### src/rtl/regfile_sb.sv
// Parametrised register file with write-back bypass and a per-register
// pending-write scoreboard used by decode for RAW detection and issue.
module regfile_sb #(
  parameter int DATA_W = 16,
  parameter int ADDR_W = 3,
  parameter int CNT_W  = 2,
  parameter int BYPASS = 1
) (
  input  logic              clk_50,
  input  logic              reset_n,
  input  logic              flush,
  input  logic [ADDR_W-1:0] sr1,
  input  logic [ADDR_W-1:0] sr2,
  output logic [DATA_W-1:0] sr1_out,
  output logic [DATA_W-1:0] sr2_out,
  output logic              sr1_busy,
  output logic              sr2_busy,
  input  logic              issue_valid,
  input  logic [ADDR_W-1:0] issue_dr,
  output logic              issue_stall,
  input  logic              ldreg,
  input  logic [ADDR_W-1:0] wb_dr,
  input  logic [DATA_W-1:0] wb_data,
  output logic              sb_err
);

  localparam int NREGS = 2**ADDR_W;
  localparam logic [CNT_W-1:0] CMAX = '1;
  localparam logic [CNT_W-1:0] CONE = CNT_W'(1);

  logic [DATA_W-1:0] r_regs [NREGS];
  logic [CNT_W-1:0]  r_cnt  [NREGS];
  logic              r_err;

  logic w_hit1;
  logic w_hit2;
  logic w_hiti;
  logic w_stall;

  assign w_hit1 = ldreg && (wb_dr == sr1);
  assign w_hit2 = ldreg && (wb_dr == sr2);
  assign w_hiti = ldreg && (wb_dr == issue_dr);

  // A write-back to a saturated register frees a slot this cycle.
  assign w_stall = issue_valid && (r_cnt[issue_dr] == CMAX) && !w_hiti;

  always_comb begin
    sr1_out     = '0;
    sr2_out     = '0;
    sr1_busy    = 1'b0;
    sr2_busy    = 1'b0;
    issue_stall = 1'b0;
    if (reset_n) begin
      sr1_out = (BYPASS != 0 && w_hit1) ? wb_data : r_regs[sr1];
      sr2_out = (BYPASS != 0 && w_hit2) ? wb_data : r_regs[sr2];
      sr1_busy = (r_cnt[sr1] > CONE) ||
                 (r_cnt[sr1] == CONE && !w_hit1);
      sr2_busy = (r_cnt[sr2] > CONE) ||
                 (r_cnt[sr2] == CONE && !w_hit2);
      issue_stall = w_stall;
    end
  end

  assign sb_err = r_err;

  always_ff @(posedge clk_50 or negedge reset_n) begin
    if (!reset_n) begin
      for (int i = 0; i < NREGS; i++) begin
        r_regs[i] <= '0;
        r_cnt[i]  <= '0;
      end
      r_err <= 1'b0;
    end else begin
      if (ldreg) r_regs[wb_dr] <= wb_data;
      if (ldreg && !flush && r_cnt[wb_dr] == '0) r_err <= 1'b1;
      for (int i = 0; i < NREGS; i++) begin
        logic v_inc;
        logic v_dec;
        v_inc = issue_valid && !w_stall &&
                (issue_dr == ADDR_W'(i));
        v_dec = ldreg && (wb_dr == ADDR_W'(i)) &&
                (r_cnt[i] != '0);
        if (flush) r_cnt[i] <= '0;
        else if (v_inc && !v_dec) r_cnt[i] <= r_cnt[i] + CONE;
        else if (v_dec && !v_inc) r_cnt[i] <= r_cnt[i] - CONE;
      end
    end
  end

endmodule

### config.mk
export PLATFORM = ihp-sg13g2
export DESIGN_NAME = regfile_sb
export DESIGN_NICKNAME = d
export VERILOG_FILES = /design/src/rtl/regfile_sb.sv
export SDC_FILE = /design/constraint.sdc
export NUM_CORES = 1
export LEC_CHECK = 0
export BUFFER_PORTS_ARGS = -buffer_cell sg13g2_buf_2
export CAP_MARGIN = 20
export CORE_ASPECT_RATIO = 0.5
export CORE_MARGIN = 20
export CORE_UTILIZATION = 25
export DETAILED_ROUTE_END_ITERATION = 7
export PLACE_DENSITY_LB_ADDON = 0.2
export SYNTH_ARGS = -nofsm -noshare
export SYNTH_HDL_FRONTEND = slang
export SYNTH_SLANG_ARGS = --single-unit
### constraint.sdc
create_clock -name clk_50 -period 2 [get_ports clk_50]
set_input_delay 0.2 -clock clk_50 [delete_from_list [all_inputs] [get_ports clk_50]]
set_output_delay 0.2 -clock clk_50 [all_outputs]
set_load 0.1 [all_outputs]
==> impl_metrics.py, run 1 <==
metrics = {
    "grt": {
        "grt_max_degree": 17,
        "grt_pass1_wl_mm": 55.9,
        "overflow": 0,
        "antenna_found_initial": 0,
        "track_usage_pct": 5.61,
        "grt_pass1_vias": 6955,
    },
    "route": {
        "drt-initial-drc-count": 185,
        "via_count": 6265,
        "wirelength_mm": 37.8,
        "dr.pass1.iters": 4,
        "wl_per_cell_um": 41.9,
        "vias_per_cell": 6.95,
        "route.detailed.drc": 0,
        "drtAntennaViolNets": 0,
    },
    "die": {
        "start_util_pct": 25.5,
        "fp.dieArea_mm2": 0.0889,
        "rows": 47,
        "die_w_um": 402,
        "fp.coreArea_mm2": 0.0643,
        "dieHeight_um": 221,
        "io_pins": 69,
        "tapCellCount": 0,
    },
    "logic_synthesis": {
        "synthFlopType": "dfrbpq_1",
        "synth-seq-cells": 145,
        "yosys_warnings": 3,
        "synth_cells": 733,
        "syn_area_mm2": 0.0164,
        "synth_cell_types": 34,
        "synth_area_per_cell_um2": 22.4,
        "seq_area_frac_synth_pct": 43.3,
        "synth_fp_nets": 766,
    },
    "cells_and_area": {
        "layout_commonest_cell": "dfrbpq_1",
        "area_delta_synth_final_pct": 21.9,
        "drive_gt1_share_pct": 18.8,
        "n_antenna_cell": 0,
        "final_cell_mix": "dfrbpq_1, mux2_1, buf_1, o21ai_1, mux4_1",
        "final_nets": 922,
        "regArea_mm2": 0.00710,
        "multi_input_area_mm2": 0.00796,
        "fillers": 4103,
    },
    "sta": {
        "hold_ws_ns": 0.0741,
        "setup_viol": 0,
        "drv_slew": 0,
        "timing.fmax_mhz": 560,
        "finalCriticalPeriod_ns": 1.78,
        "relSlewSlack_pct": 80.5,
        "finalSetupTns_ns": 0,
        "period_share_pct": 89.2,
        "clock_skew_ns": 0.00586,
        "drv_fanout": 1,
        "hold_viol_final": 0,
        "rsz0062_at_grt": "no",
        "worstMarginPinSlew_ns": 0.489,
        "fin_ws_ns": 0.216,
    },
    "clock_network": {
        "clockBufferDepth": 3,
        "cts_resized": 0,
        "hold_buffers": 0,
        "clk_latency_ns": 0.29,
        "cts_tree": "built",
        "root_buffer": "buf_16",
        "clkTransAtPathRegs_ns": 0.02,
        "htree_levels": 5,
        "cts_made_buffers": 49,
        "cts_setup_buffers": 0,
        "cts.sinks": 145,
    },
    "pwr": {
        "p_leak_nw": 2940,
        "peakVddDrop_mv": 14.7,
        "p_total_mw": 11.6,
        "p_per_area_mw_per_mm2": 583,
    },
    "placement": {
        "gp_congestion": 0.469,
        "numPortBuffers": 68,
        "post-dp-hpwl_mm": 28.4,
        "dpl_worst_slack_ns": 0.128,
    },
    "worst_setup_path": {
        "rrSetupSlack_ns": 0.94,
        "crit_fanout": 8,
        "required_ns": 1.80,
        "endpoint_kind": "output port",
        "critPathKind": "in2out",
        "start_kind": "primary input",
        "cp.arrival_ns": 1.58,
    },
    "worst_hold_path": {
        "min_path_type": "in2reg",
    },
    "flow_run": {
        "max_cap_violations": 0,
    },
    "outcome": {
        "status": "complete, but fails checks",
        "violations": "max-fanout violations",
    },
}
worst paths after layout:
kind / startpoint / to / cells after the start
worst min register to register: sb_err / sb_err / 2
worst min-delay path: flush / r_cnt[13] / 2
worst max register to register: r_cnt[7] / r_cnt[0] / 5
max in group asynchronous: reset_n / r_cnt[10] / 5
min in group asynchronous: reset_n / r_regs[52] / 2
worst max-delay path: sr1[0] / sr1_out[11] / 7
stage by stage:
stage	instance area [µm²]	cells	utilization (%)
2_1_floorplan	16400	733	-
3_3_place_gp	17700	838	27.5
3_5_place_dp	17700	838	27.5
4_1_cts	20000	902	31.1
5_1_grt	20000	902	31.1
6_report	20000	902	31.1
cells by family (layout without fill, tap and decap cells):
logic type,after synthesis,in the layout,share of synthesized area [%]
AOI/OAI and AO/OA,141,141,8.08
and+or+nand+nor,123,123,6.80
buffers and inverters,99,268,8.13
muxes,209,209,32.3
xor gates and xnor gates,16,16,1.42
DFF,145,145,43.3
final cells by class:
cell class	count	share of cell area, %
clock inverters	15	0.409
repair buffers	197	12.9
multi-input cells	489	39.8
inverters	7	0.191
clock buffers	49	11.1
flip-flops and latches	145	35.5
synthesized netlist by cell type (2+ instances only):
cell type    n  share of area, %
a21oi_1     46               2.5
a21oi_2      7              0.62
a22oi_1      2              0.13
and2_1       6              0.33
and3_1       3              0.23
and4_1       2              0.18
buf_1       30               1.3
buf_16       2              0.55
buf_2       17              0.94
buf_4       20               1.8
buf_8       23               3.3
dfrbpq_1   145                43
inv_1        7              0.23
mux2_1     134                15
mux4_1      75                17
nand2_1      8              0.35
nand2b_1    40               2.2
nand3_1      5              0.28
nand4_1      5              0.33
nor2_1      26               1.2
nor2b_1     14              0.77
nor2b_2      2              0.15
nor3_1       3              0.17
nor4_1       2              0.13
o21ai_1     85               4.7
or2_1        2              0.11
xnor2_1     13               1.2
xor2_1       3              0.27
worst max-delay path, stage by stage:
cell and delay (ns):
buf_2 0.16, xnor2_1 0.14, nand4_1 0.36, buf_4 0.19, buf_1 0.14, a21oi_1 0.23, buf_16 0.15
power by group:
part,total [mW],switching [mW],internal [mW]
sequential,4.90,0.277,4.62
clock,4.90,1.33,3.57
combinational,1.85,0.841,1.00
state kept, by name, summed over array words and instances, names as in the netlist:
signal	flops
sb_err	1
r_regs	128
r_cnt	16
routing by layer:
metal / track usage [%] / part of all wire (%) / wire (µm) / up-vias
Metal1: - / - / - / 3212
Metal2: 13.7 / 55 / 20800 / 2991
Metal3: 9.16 / 44 / 16600 / 62
Metal4: 0.0817 / 1.2 / 454 / 0
Metal5: 0 / 0 / 0 / -
Note: power is estimated with default switching activity, not from simulation.
==> run 2, diff against run 1 <==
CTS_BUF_LIST = sg13g2_buf_8   (was not set)
==> run 2 against run 1 <==
  * The run still ends with max-fanout violations unresolved
  * Sequential share of layout area up 2.0 points
  * Via count about the same
  * Routed wire length about the same
  * Largest power group unchanged
  * Clock-buffer cell count unchanged
  * Critical path depth unchanged
  * Largest cell class unchanged
  * Utilization shrank 1.7 points
  * Highest routed layer is now Metal5
==> impl_metrics.py, run 2 (same netlist as run 1, synthesis figures left out) <==
metrics = {
    "die": {
        "die_w_um": 402,
        "dieHeight_um": 221,
        "start_util_pct": 25.5,
        "fp.coreArea_mm2": 0.0643,
        "io_pins": 69,
        "fp.dieArea_mm2": 0.0889,
        "rows": 47,
        "tapCellCount": 0,
    },
    "sta": {
        "clock_skew_ns": 0.00234,
        "finalSetupTns_ns": 0,
        "finalCriticalPeriod_ns": 1.81,
        "drv_slew": 0,
        "hold_viol_final": 0,
        "period_share_pct": 90.4,
        "worstMarginPinSlew_ns": 0.501,
        "setup_viol": 0,
        "timing.fmax_mhz": 553,
        "drv_fanout": 1,
        "relSlewSlack_pct": 80.0,
        "rsz0062_at_grt": "no",
    },
    "cells_and_area": {
        "layout_commonest_cell": "dfrbpq_1",
        "final_cell_mix": "dfrbpq_1, mux2_1, buf_1, o21ai_1, mux4_1",
        "design_area_mm2": 0.0189,
        "drive_gt1_share_pct": 18.8,
        "fillers": 4196,
        "n_antenna_cell": 0,
        "final_nets": 922,
        "largest_reg_flops": 128,
        "area_delta_synth_final_pct": 15.3,
        "largest_register": "r_regs",
    },
    "clock_network": {
        "cts_setup_buffers": 0,
        "cts.sinks": 145,
        "cts_resized": 0,
        "cts_made_buffers": 49,
        "clk_latency_ns": 0.31,
        "cts_tree": "built",
        "htree_levels": 5,
        "clockBufferDepth": 3,
        "hold_buffers": 0,
        "clkTransAtPathRegs_ns": 0.03,
        "root_buffer": "buf_8",
    },
    "grt": {
        "antenna_found_initial": 0,
        "grt_pass1_vias": 6914,
        "overflow": 0,
        "track_usage_pct": 5.59,
        "grt_pass1_wl_mm": 55.8,
        "grt_max_degree": 17,
    },
    "placement": {
        "place_area_mm2": 0.0177,
        "post-dp-hpwl_mm": 28.4,
        "numPortBuffers": 68,
        "gp_congestion": 0.469,
    },
    "worst_hold_path": {
        "min_path_cells": 2,
        "hold_start": "flush",
        "min_path_type": "in2reg",
        "min_to": "r_cnt[13]",
    },
    "route": {
        "dr.pass1.iters": 4,
        "wirelength_mm": 37.8,
        "wl_per_cell_um": 41.9,
        "drtAntennaViolNets": 0,
        "vias_per_cell": 6.95,
        "route.detailed.drc": 0,
        "drt-initial-drc-count": 206,
        "via_count": 6269,
    },
    "pwr": {
        "peakVddDrop_mv": 7.09,
        "p_leak_nw": 2980,
        "p_total_mw": 9.59,
        "p_per_area_mw_per_mm2": 507,
    },
    "flow_run": {
        "max_cap_violations": 0,
    },
    "worst_setup_path": {
        "path_cells": "buf_2 -> xnor2_1 -> nand4_1 -> buf_4 -> buf_1 -> a21oi_1 -> buf_16",
        "endpoint_kind": "output port",
        "crit_fanout": 8,
        "slowest_delay_ns": 0.38,
        "required_ns": 1.80,
        "start_kind": "primary input",
        "r2r-start": "r_cnt[1]",
        "rr_worst_depth": 5,
        "rrSetupSlack_ns": 0.94,
        "r2r-end": "r_cnt[0]",
        "crit_slowest_cell": "nand4_1",
        "critPathKind": "in2out",
        "cp.arrival_ns": 1.61,
    },
    "outcome": {
        "violations": "max-fanout violations",
        "status": "complete, but fails checks",
    },
}
run 2: layout make-up:
type / count / area, µm² / share of cell area (%)
multi-input combinational: 489 / 7960 / 42.1
sequential: 145 / 7100 / 37.6
timing repair buffer: 197 / 2570 / 13.6
clock buffer: 49 / 1160 / 6.11
clock inverter: 15 / 81.6 / 0.432
inverter: 7 / 38.1 / 0.201
run 2: metrics by stage:
stage	hold WS, ns	setup WS (ns)	utilization (%)	instances
floorplan	0.297	0.456	-	733
global placement	0.285	0.116	27.5	838
detailed placement	0.293	0.128	27.5	838
CTS	0.0296	0.126	29.4	902
global route	0.0285	0.0452	29.4	902
finish	0.0547	0.191	29.4	902
run 2: critical path, delay by kind of cell:
family | cells | cell delay (ns)
xor+xnor | 1 | 0.14
compound gates | 1 | 0.23
buf+inv | 4 | 0.65
simple gates | 1 | 0.38
run 2: where the power goes:
part           internal, mW  switching, mW
registers              4.62          0.280
clock network          1.82           1.02
logic                  1.00          0.843
run 2: how the worst max path moves through the flow:
stage | from | end | slack, ns | depth (start not counted)
2_1_floorplan | sr1[2] | sr1_out[10] | 0.46 | 6
3_3_place_gp | sr1[0] | sr1_out[11] | 0.12 | 7
3_5_place_dp | sr1[0] | sr1_out[11] | 0.13 | 7
4_1_cts | sr1[0] | sr1_out[11] | 0.13 | 7
5_1_grt | sr1[0] | sr1_out[3] | 0.05 | 8
6_report | sr1[0] | sr1_out[11] | 0.19 | 7
run 2: metal layers:
| layer | global-route usage (%) | wire length, µm | vias up |
|---|---|---|---|
| Metal3 | 8.99 | 16500 | 47 |
| Metal4 | 0.0385 | 268 | 3 |
| Metal1 | - | - | 3208 |
| Metal5 | 0 | 27 | - |
| Metal2 | 13.8 | 21000 | 3011 |
==> run 3, diff against run 2 <==
SETUP_SLACK_MARGIN = 0.4   (was not set)
==> run 3 against run 2 <==
  * The flow still finishes with violations (max-fanout violations)
  * Utilization rose by 0.57 points
  * Maximum frequency grew 21%
  * Highest routed layer is now Metal4
  * Final area rose by 1.9%
  * Sequential power is essentially flat
  * Global-route usage hardly changed
  * Clock skew rose by 0.00087 ns
  * Non-clock buffer count rose by 11
  * Hold slack lost 0.0024 ns
  * Clock power about the same
==> impl_metrics.py, run 3 (same netlist as run 1, synthesis figures left out) <==
metrics = {
    "clock_network": {
        "cts.sinks": 145,
        "clkTransAtPathRegs_ns": 0.03,
        "clockBufferDepth": 3,
        "cts_tree": "built",
        "root_buffer": "buf_8",
        "htree_levels": 5,
        "cts_made_buffers": 49,
        "clk_latency_ns": 0.31,
        "hold_buffers": 0,
    },
    "route": {
        "drtAntennaViolNets": 0,
        "wl_metal2_mm": 21.0,
        "wl_per_cell_um": 41.6,
        "vias_per_cell": 6.93,
        "via_count": 6327,
        "dr.pass1.iters": 4,
        "wl_metal3_mm": 16.5,
        "metal4_length_um": 413,
        "wirelength_mm": 38.0,
        "drt-initial-drc-count": 236,
        "route.detailed.drc": 0,
    },
    "sta": {
        "drv_slew": 0,
        "timing.fmax_mhz": 666,
        "finalCriticalPeriod_ns": 1.50,
        "clock_skew_ns": 0.00321,
        "rsz0062_at_grt": "no",
        "drv_fanout": 1,
        "worstMarginPinSlew_ns": 0.482,
        "fin_ws_ns": 0.499,
        "hold_ws_ns": 0.0524,
        "setup_viol": 0,
        "period_share_pct": 75.0,
        "hold_viol_final": 0,
        "relSlewSlack_pct": 80.8,
        "finalSetupTns_ns": 0,
    },
    "grt": {
        "track_usage_pct": 5.61,
        "overflow": 0,
        "grt_max_degree": 17,
        "antenna_found_initial": 0,
        "grt_pass1_wl_mm": 56.1,
        "grt_pass1_vias": 6984,
    },
    "die": {
        "die_w_um": 402,
        "tapCellCount": 0,
        "fp.coreArea_mm2": 0.0643,
        "dieHeight_um": 221,
        "rows": 47,
        "io_pins": 69,
        "start_util_pct": 25.5,
        "fp.dieArea_mm2": 0.0889,
    },
    "worst_setup_path": {
        "path_cells": "buf_4 -> xnor2_1 -> nand4_1 -> buf_8 -> buf_2 -> buf_1 -> o21ai_1 -> a21oi_2 -> buf_16",
        "path_buf_inv": 5,
        "crit_fanout": 8,
        "required_ns": 1.80,
        "cp.arrival_ns": 1.30,
        "path_delay_family": "buffers and inverters",
        "rrSetupSlack_ns": 0.90,
        "crit_slowest_cell": "nand4_1",
        "slowest_delay_ns": 0.16,
        "critPathKind": "in2out",
        "endpoint_kind": "output port",
        "start_kind": "primary input",
    },
    "pwr": {
        "peakVddDrop_mv": 7.09,
        "p_leak_nw": 2960,
        "p_per_area_mw_per_mm2": 499,
    },
    "outcome": {
        "violations": "max-fanout violations",
        "status": "complete, but fails checks",
    },
    "cells_and_area": {
        "layout_commonest_cell": "dfrbpq_1",
        "largest_reg_flops": 128,
        "final_cell_mix": "dfrbpq_1, mux2_1, buf_1, o21ai_1, mux4_1",
        "n_antenna_cell": 0,
        "final_nets": 933,
        "drive_gt1_share_pct": 21.6,
        "fillers": 4170,
        "design_area_mm2": 0.0193,
        "area_delta_synth_final_pct": 17.6,
        "largest_register": "r_regs",
        "fin_util_pct": 30.0,
    },
    "placement": {
        "gp_congestion": 0.469,
        "dpl_worst_slack_ns": 0.128,
        "place_area_mm2": 0.0177,
        "numPortBuffers": 68,
        "post-dp-hpwl_mm": 28.4,
    },
    "worst_hold_path": {
        "min_path_type": "in2reg",
    },
    "flow_run": {
        "max_cap_violations": 0,
    },
}
## run 3: changes by cell type in the layout (fill, tap and decap cells not counted)
cell / before / now
a21oi_2: 7 / 20
buf_2: 74 / 60
buf_4: 5 / 19
a21oi_1: 46 / 33
buf_1: 89 / 92
dfrbpq_1: 145 / 140
and3_1: 3 / 2
buf_8: 55 / 63
dfrbpq_2: 0 / 5
and3_2: 0 / 1
## run 3: worst paths after layout
kind                              endpoint  cells past startpoint     start
max in group asynchronous        r_cnt[10]                      5   reset_n
worst max-delay path            sr2_out[3]                      9    sr2[2]
worst max register to register    r_cnt[0]                      6  r_cnt[1]
min in group asynchronous       r_regs[52]                      2   reset_n
worst min-delay path             r_cnt[13]                      2     flush
worst min register to register      sb_err                      2    sb_err
## run 3: area by class of cell
| cell class | count | area [µm²] | share of cell area (%) |
|---|---|---|---|
| Timing Repair Buffer | 208 | 2860 | 14.8 |
| Sequential cell | 145 | 7110 | 36.9 |
| Inverter | 7 | 38.1 | 0.198 |
| Clock buffer | 49 | 1160 | 5.99 |
| Clock inverter | 15 | 81.6 | 0.423 |
| Multi-Input combinational cell | 489 | 8030 | 41.7 |
## run 3: power breakdown
group / internal, mW / switching [mW]
Clock: 1.82 / 1.02
Combinational: 1.03 / 0.854
Sequential: 4.62 / 0.280
Total: 7.47 / 2.16
## run 3: routing by layer
layer	share of wire, %	vias up	track usage, %
Metal4	1.1	0	0.0385
Metal3	43	65	9.02
Metal5	0	-	0
Metal2	55	3034	13.9
Metal1	-	3228	-
## run 3: repair_timing
| action | in CTS | in global routing |
|---|---|---|
| pin swaps | 3 | 7 |
| gates resized for setup | 32 | 23 |
| endpoints found under the setup margin | 32 | 33 |
| setup buffers | 4 | 7 |
## run 3: metrics by stage
stage	instances	power, mW
after floorplan	733	6.13
after global placement	838	6.77
after detailed placement	838	6.78
after CTS	906	9.65
after global routing	913	9.96
final	913	9.63
